## src/rtl/tipi_link_master_if.sv

```systemverilog
// -----------------------------------------------------------------------------
// tipi_link_master_if
//
// Command/response bundle between a requester (soft core, self-test harness)
// and tipi_link_master.
//
//   cmd_valid  requester -> master  command offered
//   cmd_ready  master -> requester  command accepted when valid && ready
//   cmd_op     requester -> master  [0:1] 00 wr RD, 01 wr RC, 10 rd TD, 11 rd TC
//   cmd_data   requester -> master  [0:7] write byte, bit 0 = MSB (sent first)
//   rsp_valid  master -> requester  one-cycle completion pulse
//   rsp_data   master -> requester  [0:7] read byte, 00 for writes and aborts
//   rsp_err    master -> requester  transfer aborted by link reset
//
// Modports: master = requester side, slave = the link master block itself.
// -----------------------------------------------------------------------------
interface tipi_link_master_if;
  logic       cmd_valid;
  logic       cmd_ready;
  logic [0:1] cmd_op;
  logic [0:7] cmd_data;
  logic       rsp_valid;
  logic [0:7] rsp_data;
  logic       rsp_err;

  modport master (
    output cmd_valid, cmd_op, cmd_data,
    input  cmd_ready, rsp_valid, rsp_data, rsp_err
  );

  modport slave (
    input  cmd_valid, cmd_op, cmd_data,
    output cmd_ready, rsp_valid, rsp_data, rsp_err
  );
endinterface

```

## src/rtl/tipi_link_master.sv

```systemverilog
// -----------------------------------------------------------------------------
// tipi_link_master
//
// Plays the Raspberry Pi side of the TIPI four-wire byte link. Each accepted
// command becomes nine slots (one LOW phase then one HIGH phase of r_clk each,
// HALF_PERIOD clk cycles per phase). Writes shift the byte MSB first in slots
// 0..7 and latch in slot 8. Reads latch in slot 0, shift in slots 1..8 and
// need one trailing LOW phase so the last returned bit can be sampled.
//
// Parameters
//   HALF_PERIOD  clk cycles per r_clk phase, legal 6..255 (below 6 the
//                peripheral's synchroniser cannot keep up).
//
// Ports
//   clk, reset   system clock, synchronous active-high reset
//   link_reset   peripheral held in reset: aborts and blocks transfers
//   cmd          command/response bundle (slave side)
//   busy         transfer in progress (LOW/HIGH phases)
//   r_clk, r_le, r_rt, r_dc, r_dout   registered link drive signals
//   r_din        link return data
// -----------------------------------------------------------------------------
module tipi_link_master #(
  parameter int HALF_PERIOD = 8
) (
  input  logic                 clk,
  input  logic                 reset,
  input  logic                 link_reset,
  tipi_link_master_if.slave    cmd,
  output logic                 busy,
  output logic                 r_clk,
  output logic                 r_le,
  output logic                 r_rt,
  output logic                 r_dc,
  output logic                 r_dout,
  input  logic                 r_din
);

  typedef enum logic [1:0] {
    S_IDLE = 2'd0,
    S_LOW  = 2'd1,
    S_HIGH = 2'd2,
    S_DONE = 2'd3
  } state_t;

  localparam logic [7:0] PHASE_LAST = 8'(HALF_PERIOD - 1);
  localparam logic [3:0] SLOT_LAST  = 4'd8;
  // Reads reuse the slot counter value 9 to mark the trailing LOW phase.
  localparam logic [3:0] SLOT_TAIL  = 4'd9;
  // First LOW phase whose end carries a read bit (follows slot 1's HIGH).
  localparam logic [3:0] SLOT_FIRST_SAMPLE = 4'd2;

  state_t     state_reg, state_next;
  logic [3:0] slot_reg, slot_next;
  logic [7:0] phase_reg;
  logic [0:1] op_reg;
  logic [0:7] data_reg;
  logic [0:7] shift_reg;
  logic       err_reg;

  logic       r_clk_next, r_le_next, r_rt_next, r_dc_next, r_dout_next;
  logic       ready_int;
  logic       accept;
  logic       in_xfer;
  logic       phase_end;
  logic       is_read;
  logic       abort;
  logic       sample;
  logic       enter_low;
  logic [0:1] op_eff;
  logic [0:7] data_eff;

  assign ready_int = (state_reg == S_IDLE) && !link_reset && !reset;
  assign accept    = cmd.cmd_valid && ready_int;
  assign in_xfer   = (state_reg == S_LOW) || (state_reg == S_HIGH);
  assign phase_end = (phase_reg == PHASE_LAST);
  assign is_read   = op_reg[0];
  assign abort     = in_xfer && link_reset;
  // r_din is taken on the last cycle of each LOW phase that follows a read
  // shift slot's HIGH phase, i.e. 2*HALF_PERIOD-1 cycles after r_clk rose.
  assign sample    = (state_reg == S_LOW) && phase_end && is_read &&
                     (slot_reg >= SLOT_FIRST_SAMPLE) && !link_reset;
  assign enter_low = (state_next == S_LOW) && (state_reg != S_LOW);

  // On the acceptance edge the captured registers are not loaded yet, so the
  // slot 0 drive values come straight from the command inputs.
  assign op_eff   = (state_reg == S_IDLE) ? cmd.cmd_op   : op_reg;
  assign data_eff = (state_reg == S_IDLE) ? cmd.cmd_data : data_reg;

  // ---------------------------------------------------------------------------
  // State register
  // ---------------------------------------------------------------------------
  always_ff @(posedge clk) begin
    if (reset) begin
      state_reg <= S_IDLE;
      slot_reg  <= 4'd0;
    end else begin
      state_reg <= state_next;
      slot_reg  <= slot_next;
    end
  end

  // ---------------------------------------------------------------------------
  // Next-state logic
  // ---------------------------------------------------------------------------
  always_comb begin
    state_next = state_reg;
    slot_next  = slot_reg;
    case (state_reg)
      S_IDLE: begin
        if (accept) begin
          state_next = S_LOW;
          slot_next  = 4'd0;
        end
      end
      S_LOW: begin
        if (link_reset) begin
          state_next = S_DONE;
        end else if (phase_end) begin
          state_next = (slot_reg == SLOT_TAIL) ? S_DONE : S_HIGH;
        end
      end
      S_HIGH: begin
        if (link_reset) begin
          state_next = S_DONE;
        end else if (phase_end) begin
          if (!is_read && (slot_reg == SLOT_LAST)) begin
            state_next = S_DONE;
          end else begin
            // For reads, slot 8 HIGH moves on to the trailing LOW (slot 9).
            state_next = S_LOW;
            slot_next  = slot_reg + 4'd1;
          end
        end
      end
      S_DONE: begin
        state_next = S_IDLE;
      end
      default: begin
        state_next = S_IDLE;
      end
    endcase
  end

  // ---------------------------------------------------------------------------
  // Output logic: handshake outputs and next values of the link drive
  // registers. Drive values are only recomputed when a LOW phase is entered
  // and are held through the following HIGH phase; IDLE and DONE drive 0.
  // ---------------------------------------------------------------------------
  always_comb begin
    cmd.cmd_ready = ready_int;
    cmd.rsp_valid = (state_reg == S_DONE);
    cmd.rsp_err   = (state_reg == S_DONE) && err_reg;
    cmd.rsp_data  = (state_reg == S_DONE) ? shift_reg : 8'h00;
    busy          = in_xfer;

    r_clk_next  = 1'b0;
    r_le_next   = 1'b0;
    r_rt_next   = 1'b0;
    r_dc_next   = 1'b0;
    r_dout_next = 1'b0;

    if (enter_low) begin
      if (op_eff[0]) begin
        // Read: latch slot 0, shift slots 1..8 and the trailing LOW.
        r_rt_next = 1'b1;
        if (slot_next == 4'd0) begin
          r_le_next = 1'b1;
          r_dc_next = !op_eff[1];
        end
      end else if (slot_next == SLOT_LAST) begin
        // Write latch slot.
        r_le_next = 1'b1;
        r_dc_next = !op_eff[1];
      end else begin
        r_dout_next = data_eff[slot_next[2:0]];
      end
    end else if ((state_next == S_LOW) || (state_next == S_HIGH)) begin
      r_clk_next  = (state_next == S_HIGH);
      r_le_next   = r_le;
      r_rt_next   = r_rt;
      r_dc_next   = r_dc;
      r_dout_next = r_dout;
    end
  end

  // ---------------------------------------------------------------------------
  // Datapath: phase counter, command capture, read shifter, drive registers
  // ---------------------------------------------------------------------------
  always_ff @(posedge clk) begin
    if (reset) begin
      phase_reg <= 8'd0;
      op_reg    <= 2'b00;
      data_reg  <= 8'h00;
      shift_reg <= 8'h00;
      err_reg   <= 1'b0;
      r_clk     <= 1'b0;
      r_le      <= 1'b0;
      r_rt      <= 1'b0;
      r_dc      <= 1'b0;
      r_dout    <= 1'b0;
    end else begin
      // Restart the phase count on every state change.
      if (in_xfer && (state_next == state_reg)) begin
        phase_reg <= phase_reg + 8'd1;
      end else begin
        phase_reg <= 8'd0;
      end

      if (accept) begin
        op_reg    <= cmd.cmd_op;
        data_reg  <= cmd.cmd_data;
        shift_reg <= 8'h00;
        err_reg   <= 1'b0;
      end else if (abort) begin
        err_reg   <= 1'b1;
        shift_reg <= 8'h00;
      end else if (sample) begin
        // First sample ends up in bit 0 (MSB) after eight shifts.
        shift_reg <= {shift_reg[1:7], r_din};
      end

      r_clk  <= r_clk_next;
      r_le   <= r_le_next;
      r_rt   <= r_rt_next;
      r_dc   <= r_dc_next;
      r_dout <= r_dout_next;
    end
  end

endmodule

```

## src/flat_wrapper.sv

```systemverilog
// flat-port wrapper written by rule: the top's interface ports become plain ports
module tipi_link_master_flat 
#(
  parameter int HALF_PERIOD = 8
)
  (clk, reset, link_reset, busy, r_clk, r_le, r_rt, r_dc, r_dout, r_din, cmd_cmd_valid, cmd_cmd_op, cmd_cmd_data, cmd_cmd_ready, cmd_rsp_valid, cmd_rsp_data, cmd_rsp_err);
  tipi_link_master_if cmd_i ();
  input  logic clk;
  input  logic reset;
  input  logic link_reset;
  output logic busy;
  output logic r_clk;
  output logic r_le;
  output logic r_rt;
  output logic r_dc;
  output logic r_dout;
  input  logic r_din;
  input wire logic [$bits(cmd_i.cmd_valid)-1:0] cmd_cmd_valid;
  input wire logic [$bits(cmd_i.cmd_op)-1:0] cmd_cmd_op;
  input wire logic [$bits(cmd_i.cmd_data)-1:0] cmd_cmd_data;
  output wire logic [$bits(cmd_i.cmd_ready)-1:0] cmd_cmd_ready;
  output wire logic [$bits(cmd_i.rsp_valid)-1:0] cmd_rsp_valid;
  output wire logic [$bits(cmd_i.rsp_data)-1:0] cmd_rsp_data;
  output wire logic [$bits(cmd_i.rsp_err)-1:0] cmd_rsp_err;
  assign cmd_i.cmd_valid = cmd_cmd_valid;
  assign cmd_i.cmd_op = cmd_cmd_op;
  assign cmd_i.cmd_data = cmd_cmd_data;
  assign cmd_cmd_ready = cmd_i.cmd_ready;
  assign cmd_rsp_valid = cmd_i.rsp_valid;
  assign cmd_rsp_data = cmd_i.rsp_data;
  assign cmd_rsp_err = cmd_i.rsp_err;
  tipi_link_master #(.HALF_PERIOD(HALF_PERIOD)) u_core (.clk(clk), .reset(reset), .link_reset(link_reset), .cmd(cmd_i), .busy(busy), .r_clk(r_clk), .r_le(r_le), .r_rt(r_rt), .r_dc(r_dc), .r_dout(r_dout), .r_din(r_din));
endmodule
```

## config.mk

```make
export PLATFORM = asap7
export DESIGN_NAME = tipi_link_master_flat
export DESIGN_NICKNAME = d
export VERILOG_FILES = /design/src/rtl/tipi_link_master_if.sv /design/src/rtl/tipi_link_master.sv /design/src/flat_wrapper.sv
export SDC_FILE = /design/constraint.sdc
export NUM_CORES = 1
export LEC_CHECK = 0
export ABC_AREA = 1
export ABC_CLOCK_PERIOD_IN_PS = 215
export BUFFER_PORTS_ARGS = -buffer_cell BUFx2_ASAP7_75t_R
export CAP_MARGIN = 20
export CELL_PAD_IN_SITES_DETAIL_PLACEMENT = 1
export CELL_PAD_IN_SITES_GLOBAL_PLACEMENT = 1
export CORE_MARGIN = 1.5
export CORE_UTILIZATION = 35
export CORNER = BC
export CTS_CLUSTER_SIZE = 12
export DETAILED_ROUTE_END_ITERATION = 10
export PLACE_DENSITY_LB_ADDON = 0.08
export SYNTH_ARGS = -nofsm -noshare
export SYNTH_HDL_FRONTEND = slang
export SYNTH_SLANG_ARGS = --single-unit
```

## constraint.sdc

```tcl
# times in ps, capacitances in fF
create_clock -name clk -period 215 [get_ports clk]
set_input_delay 21.5 -clock clk [delete_from_list [all_inputs] [get_ports clk]]
set_output_delay 21.5 -clock clk [all_outputs]
set_load 1 [all_outputs]
```

==> results by group, run 1 <==
Clocking
  • Total clock sinks: 38
  • Worst-Skew Late Latency: 41 ps
  • Clock tree from TritonCTS: done
  • Clk slew on worst S/H paths: 28 ps
  • Total CTS buffers: 5
  • Number of levels in the clock H-tree: 2
  • Root cell of the clock tree: BUFx2
  • Worst-case clock buffer depth: 2

Floorplanning
  • Number of ports placed on the die boundary: 32
  • Overall die height: 13.0 um
  • Width of the die: 13.0 um
  • Floorplan Core Area: 96.6 um2
  • Core Rows: 36
  • Die footprint: 169 um2
  • Starting density of the core: 36.2%

Final layout
  • Layout Cell Area excl Fill: 43.4 um2
  • Share of final-layout standard cells stronger than drive strength 1: 49.2%
  • Commonest non-fill, non-tap cells in the layout: BUFx2 (44), DFFHQNx1 (36), INVx1 (32), BUFx3 (32), NAND2x1 (28)
  • Area used by sequential logic in the layout: 11.1 um2
  • Fillers: 659
  • Commonest non-fill, non-tap cell in the layout: BUFx2
  • Multi-input gate area: 21.0 um2
  • Antenna diode count: 0
  • Area growth syn-to-layout: 24.2%
  • Layout Nets: 368

Setup path
  • Highest fanout seen on the critical path: 8
  • Worst EP arrival: 242 ps
  • Chain of cells forming the critical path: AND2x2 -> NAND2x2 -> BUFx3 -> NOR2x2 -> NOR2x1 -> INVx1 -> AO21x2 -> NOR2x2 -> AND3x4 -> NAND2x2 -> AOI211x1
  • Crit path required time: 243 ps
  • Startpoint-to-endpoint class of the critical path: flop to flop
  • Cell with the largest stage delay on the worst path: DFFHQNx1
  • Slack of the worst reg-to-reg path: 1 ps
  • Worst stage delay on the critical path: 47 ps
  • Setup crit end kind: flop
  • Startpoint types: flop

Synth
  • Flip-flop and latch count after synthesis: 38
  • Library cell occupying the most area in the post-synthesis netlist: DFFHQNx1
  • Top post-synthesis cells by area: DFFHQNx1 (32%), OA21x2 (7.3%), NAND2x1 (7.3%)
  • Fraction of post-synthesis cell area in the top cell type by area: 31.7%
  • Number of warnings reported in the yosys synthesis log: 1
  • Synthesized netlist cell count: 281
  • Register area share after synthesis: 31.7%
  • Avg Synthesized Cell Area: 0.124 um2
  • Syn Std Cell Area: 34.9 um2
  • Post-synthesis cell type count: 33
  • Net count after synthesis: 296

Route
  • Via-to-Cell Ratio: 5.94
  • Vias: 2,530
  • M4 wirelength from detailed routing: 39 um
  • Length of the first detailed-routing pass in iterations: 2
  • Final wirelength: 706 um
  • Initial drt markers: 36
  • Antenna viol nets, final: 0
  • Amount of wire on M3 after detailed routing: 309 um
  • Length of routed wiring on M2: 339 um
  • Remaining DRCs: 0
  • Average wire per standard cell: 1.66 um

GRT
  • Maximum number of pins on one net before global-route repair: 19
  • Final global-route overflow total: 0
  • Via count of the first global-routing pass: 2,449
  • Global-route wire length before repair: 1180 um
  • Total track usage: 5.41%

Hold path
  • Hold/Removal Path Class: input pin to flop

Power
  • Worst VDD drop: 4.60 mV
  • Pleak: 0.0306 uW
  • Ratio of total power to cell area: 14,400 nW/um2

Timing
  • Clock skew after layout: 4.21 ps
  • Final worst path period share: 99.5%
  • Final period demand of the worst path: 214 ps
  • Highest achievable clock rate: 4670 MHz
  • Max-slew headroom at the worst pin: 75.6%
  • Final setup TNS: 0 ps
  • Post-layout worst setup margin: 1.02 ps
  • Transition time at the pin with the least slew margin: 78.1 ps
  • Setup-violating endpoint count in the final report: 0
  • Number of max-slew violations in the final report: 0
  • Number of hold violations in the final report: 0
  • RSZ-0062 raised after global routing: true

Placement
  • Buffers on Ports: 31
  • Worst slack after detailed placement: 1.03 ps
  • DP HPWL: 565 um
  • Dpl cell area: 40.9 um2
  • Placer congestion estimate: 0.540

Status
  • Outcome: completed

Job
  • Number of max-cap violations: 0
-- area by class of cell --
class	instances	share of cell area, %
Multi-Input combinational cell	193	48.4
Sequential cell	38	25.6
Timing Repair Buffer	74	14.0
Tap cell	72	4.84
Inverter	41	4.50
Clock buffer	8	2.65
-- critical path, delay by kind of cell, from the launching register on --
| family | cells | cell delay [ps] |
|---|---|---|
| compound gates | 2 | 34 |
| buf+inv | 2 | 23 |
| flops | 1 | 47 |
| simple gates | 7 | 95 |
-- cell usage after synthesis --
master and number:
AND2x2 20, AND2x4 1, AND3x1 12, AND3x4 2, AND4x1 2, AND5x1 1
AO21x1 11, AO21x2 1, AOI211x1 3, AOI21x1 17, AOI22x1 1, BUFx2 4
BUFx3 1, BUFx6f 4, DFFHQNx1 38, INVx1 32, INVx2 8, INVx4 1
NAND2x1 29, NAND2x2 6, NAND3x1 4, NAND3x2 1, NOR2x1 19, NOR2x2 10
NOR3x1 3, OA211x2 10, OA21x2 25, OAI21x1 8, OR3x1 1, OR4x1 1
OR5x1 1, XNOR2x2 1, XOR2x2 3
-- kinds of logic (layout without fill, tap and decap cells) --
group / after synthesis / count (layout) / synth area share [%]
xor gates and xnor gates: 4 / 4 / 1.84
AOI/OAI and AO/OA: 76 / 76 / 24.0
DFF: 38 / 38 / 31.7
and+or+nand+nor: 113 / 113 / 34.1
buffers and inverters: 50 / 123 / 8.35
-- repair_timing --
action | CTS | global route
setup endpoints to repair | 5 | 11
pin swaps | 3 | 9
hold buffers | 7 | 1
resized for setup | 2 | 1
setup buffers | 2 | 5
endpoints found under the hold margin | 7 | 1
-- through the flow --
step / cells / util [%] / hold WS [ps] / total power [uW]
after global placement: 403 / 42.3 / 45.0 / 396
after floorplan: 281 / - / 30.2 / 371
final: 426 / 44.9 / 5.20 / 624
after detailed placement: 403 / 42.3 / 45.4 / 396
after global routing: 426 / 44.9 / 2.56 / 643
after CTS: 420 / 44.3 / 0.502 / 627
-- routing by layer --
metal  vias to the layer above  global-route usage [%]  share of wire [%]
M1                        1060                       -                  -
M6                           0                       0                  0
M3                          77                    9.74                 44
M2                        1376                    13.6                 48
M5                           0                    1.37                2.4
M4                          17                    1.76                5.5
M7                           -                       0                  0
-- report_power, final --
part / switching [uW] / total [uW] / internal, uW
clock network: 97.3 / 233 / 136
registers: 5.44 / 280 / 274
logic: 57.1 / 111 / 53.6
total: 160 / 624 / 464
-- worst paths after layout --
path | from | endpoint | depth (start not counted)
worst min-delay path | r_din | u_core.shift_reg[7] | 3
worst max-delay path | u_core.phase_reg[6] | u_core.phase_reg[1] | 11
worst max register to register | u_core.phase_reg[6] | u_core.phase_reg[1] | 11
worst min register to register | u_core.shift_reg[7] | u_core.shift_reg[6] | 2
No activity file was read; power rests on OpenSTA's default activity.
==> inputs of run 2 (changes only) <==
--- a/config.mk
+++ b/config.mk
@@ -8,3 +8,3 @@
 export ABC_AREA = 1
-export ABC_CLOCK_PERIOD_IN_PS = 215
+export ABC_CLOCK_PERIOD_IN_PS = 223
 export BUFFER_PORTS_ARGS = -buffer_cell BUFx2_ASAP7_75t_R
==> constraint.sdc (replaced) <==
# times in ps, capacitances in fF
create_clock -name clk -period 223 [get_ports clk]
set_input_delay 22.3 -clock clk [delete_from_list [all_inputs] [get_ports clk]]
set_output_delay 22.3 -clock clk [all_outputs]
set_load 10 [all_outputs]
==> results by group, run 2 (synthesized netlist as in run 1, its figures left out) <==
Clocking
  • Root cell of the clock tree: BUFx2
  • Total CTS buffers: 5
  • Worst-case clock buffer depth: 2
  • Total clock sinks: 38
  • Worst-Skew Late Latency: 40 ps
  • Number of levels in the clock H-tree: 2
  • Clk slew on worst S/H paths: 29 ps
  • Clock tree from TritonCTS: done

Setup path
  • Crit-path leading delay family: simple AND/OR/NAND/NOR gates
  • Slack of the worst reg-to-reg path: 9 ps
  • Buffer and inverter count on the worst path: 1
  • Worst stage delay on the critical path: 51 ps
  • Terminus of the critical flop-to-flop path: u_core.phase_reg[1]
  • Crit path required time: 250 ps
  • Critical Path Start: u_core.state_reg[1]
  • Worst path most repeated cell: NAND2x2
  • Cell with the largest stage delay on the worst path: DFFHQNx1
  • Setup crit end kind: flop
  • Number of cell instances on the worst register-to-register path: 8
  • FF-to-FF Start: u_core.state_reg[1]
  • Startpoint-to-endpoint class of the critical path: flop to flop
  • Startpoint types: flop
  • Worst EP arrival: 241 ps
  • Chain of cells forming the critical path: BUFx3 -> NAND2x2 -> NOR3x1 -> AO21x2 -> NOR2x2 -> AND3x4 -> NAND2x2 -> AOI211x1
  • Highest fanout seen on the critical path: 8

Route
  • Via-to-Cell Ratio: 5.98
  • Remaining DRCs: 0
  • Final wirelength: 712 um
  • Antenna viol nets, final: 0
  • Length of the first detailed-routing pass in iterations: 4
  • Average wire per standard cell: 1.71 um
  • Vias: 2,493
  • Initial drt markers: 43

Power
  • Worst VDD drop: 3.46 mV
  • Ratio of total power to cell area: 13,000 nW/um2
  • Pleak: 0.0287 uW

Timing
  • Number of hold violations in the final report: 0
  • Final period demand of the worst path: 214 ps
  • Post-layout worst setup margin: 9.49 ps
  • Max-slew headroom at the worst pin: 74.8%
  • Setup-violating endpoint count in the final report: 0
  • Transition time at the pin with the least slew margin: 80.6 ps
  • Worst hold slack: 4.94 ps
  • Highest achievable clock rate: 4680 MHz
  • Final worst path period share: 95.7%
  • Number of max-slew violations in the final report: 0
  • Clock skew after layout: 4.00 ps

GRT
  • Total track usage: 5.24%
  • Global-route wire length before repair: 1120 um
  • Maximum number of pins on one net before global-route repair: 19
  • Via count of the first global-routing pass: 2,378
  • Final global-route overflow total: 0

Floorplanning
  • Width of the die: 13.0 um
  • Die footprint: 169 um2
  • Floorplan Core Area: 96.6 um2
  • Core Rows: 36
  • Starting density of the core: 36.2%
  • Overall die height: 13.0 um
  • Number of ports placed on the die boundary: 32

Placement
  • Placer congestion estimate: 0.539
  • DP HPWL: 557 um
  • Buffers on Ports: 31
  • Worst slack after detailed placement: 6.25 ps

Status
  • Outcome: completed

Hold path
  • Cell count of the worst hold path: 3
  • Hold/Removal Path Class: input pin to flop
  • Terminating pin of the worst hold path: u_core.shift_reg[7]
  • HP Start: r_din

Job
  • Number of max-cap violations: 0

Final layout
  • Antenna diode count: 0
  • Share of final-layout standard cells stronger than drive strength 1: 47.2%
  • Commonest non-fill, non-tap cells in the layout: BUFx2 (45), DFFHQNx1 (37), INVx1 (32)
  • Commonest non-fill, non-tap cell in the layout: BUFx2
  • Area growth syn-to-layout: 20.3%
  • Layout Nets: 359
run 2: cell count changes in the layout (fill, tap and decap cells not counted), sizes merged:
cell and delta:
INV +1, BUF -10
run 2: tightest hold or removal path, stage by stage:
cell	delay [ps]
BUFx2	10
OA21x2	15
OA21x2	11
run 2: routing by layer:
layer  vias to the layer above  wire [um]  global-route usage [%]
M6                           0          0                       0
M1                        1042          -                       -
M7                           -          0                       0
M5                           0         15                    1.37
M3                          70        321                    9.67
M4                          17         32                    1.67
M2                        1364        342                    12.9
run 2: area by class of cell:
cell class	count	area, um2
fillers	675	54.5
repair buffers	65	5.18
multi-input cells	193	20.9
inverters	41	1.95
well taps	72	2.10
clock buffers	7	0.671
flip-flops and latches	38	11.1
clock inverters	1	0.102
run 2: per-stage QoR:
step | utilization (%) | TNS, ps | total power [uW] | instance area [um2] | cells
final | 43.5 | 0 | 544 | 42.0 | 417
after global routing | 43.5 | -2.24 | 562 | 42.0 | 417
after CTS | 42.5 | 0 | 548 | 41.0 | 405
after detailed placement | 41.5 | 0 | 386 | 40.1 | 394
after global placement | 41.5 | 0 | 386 | 40.1 | 394
after floorplan | - | 0 | 366 | 34.9 | 281
run 2: worst max path at each step:
stage                     slack, ps  cells past startpoint             endpoint
after floorplan                   4                     10  u_core.shift_reg[1]
after global placement            8                     13          u_core.r_dc
after detailed placement          6                     13          u_core.r_dc
after CTS                         5                     13          u_core.r_dc
after global routing             -1                     13          u_core.r_dc
final                             9                      8  u_core.phase_reg[1]
run 2: power by group:
group          total (uW)  internal, uW  switching, uW
Combinational         110          47.6           62.5
Clock                 165          70.5           94.8
Sequential            269           264           4.56
run 2: what timing repair did:
action | CTS | global route
setup endpoints to repair | 0 | 3
setup buffers | 0 | 7
hold buffers | 3 | 5
gates resized for setup | 0 | 1
endpoints found under the hold margin | 3 | 5
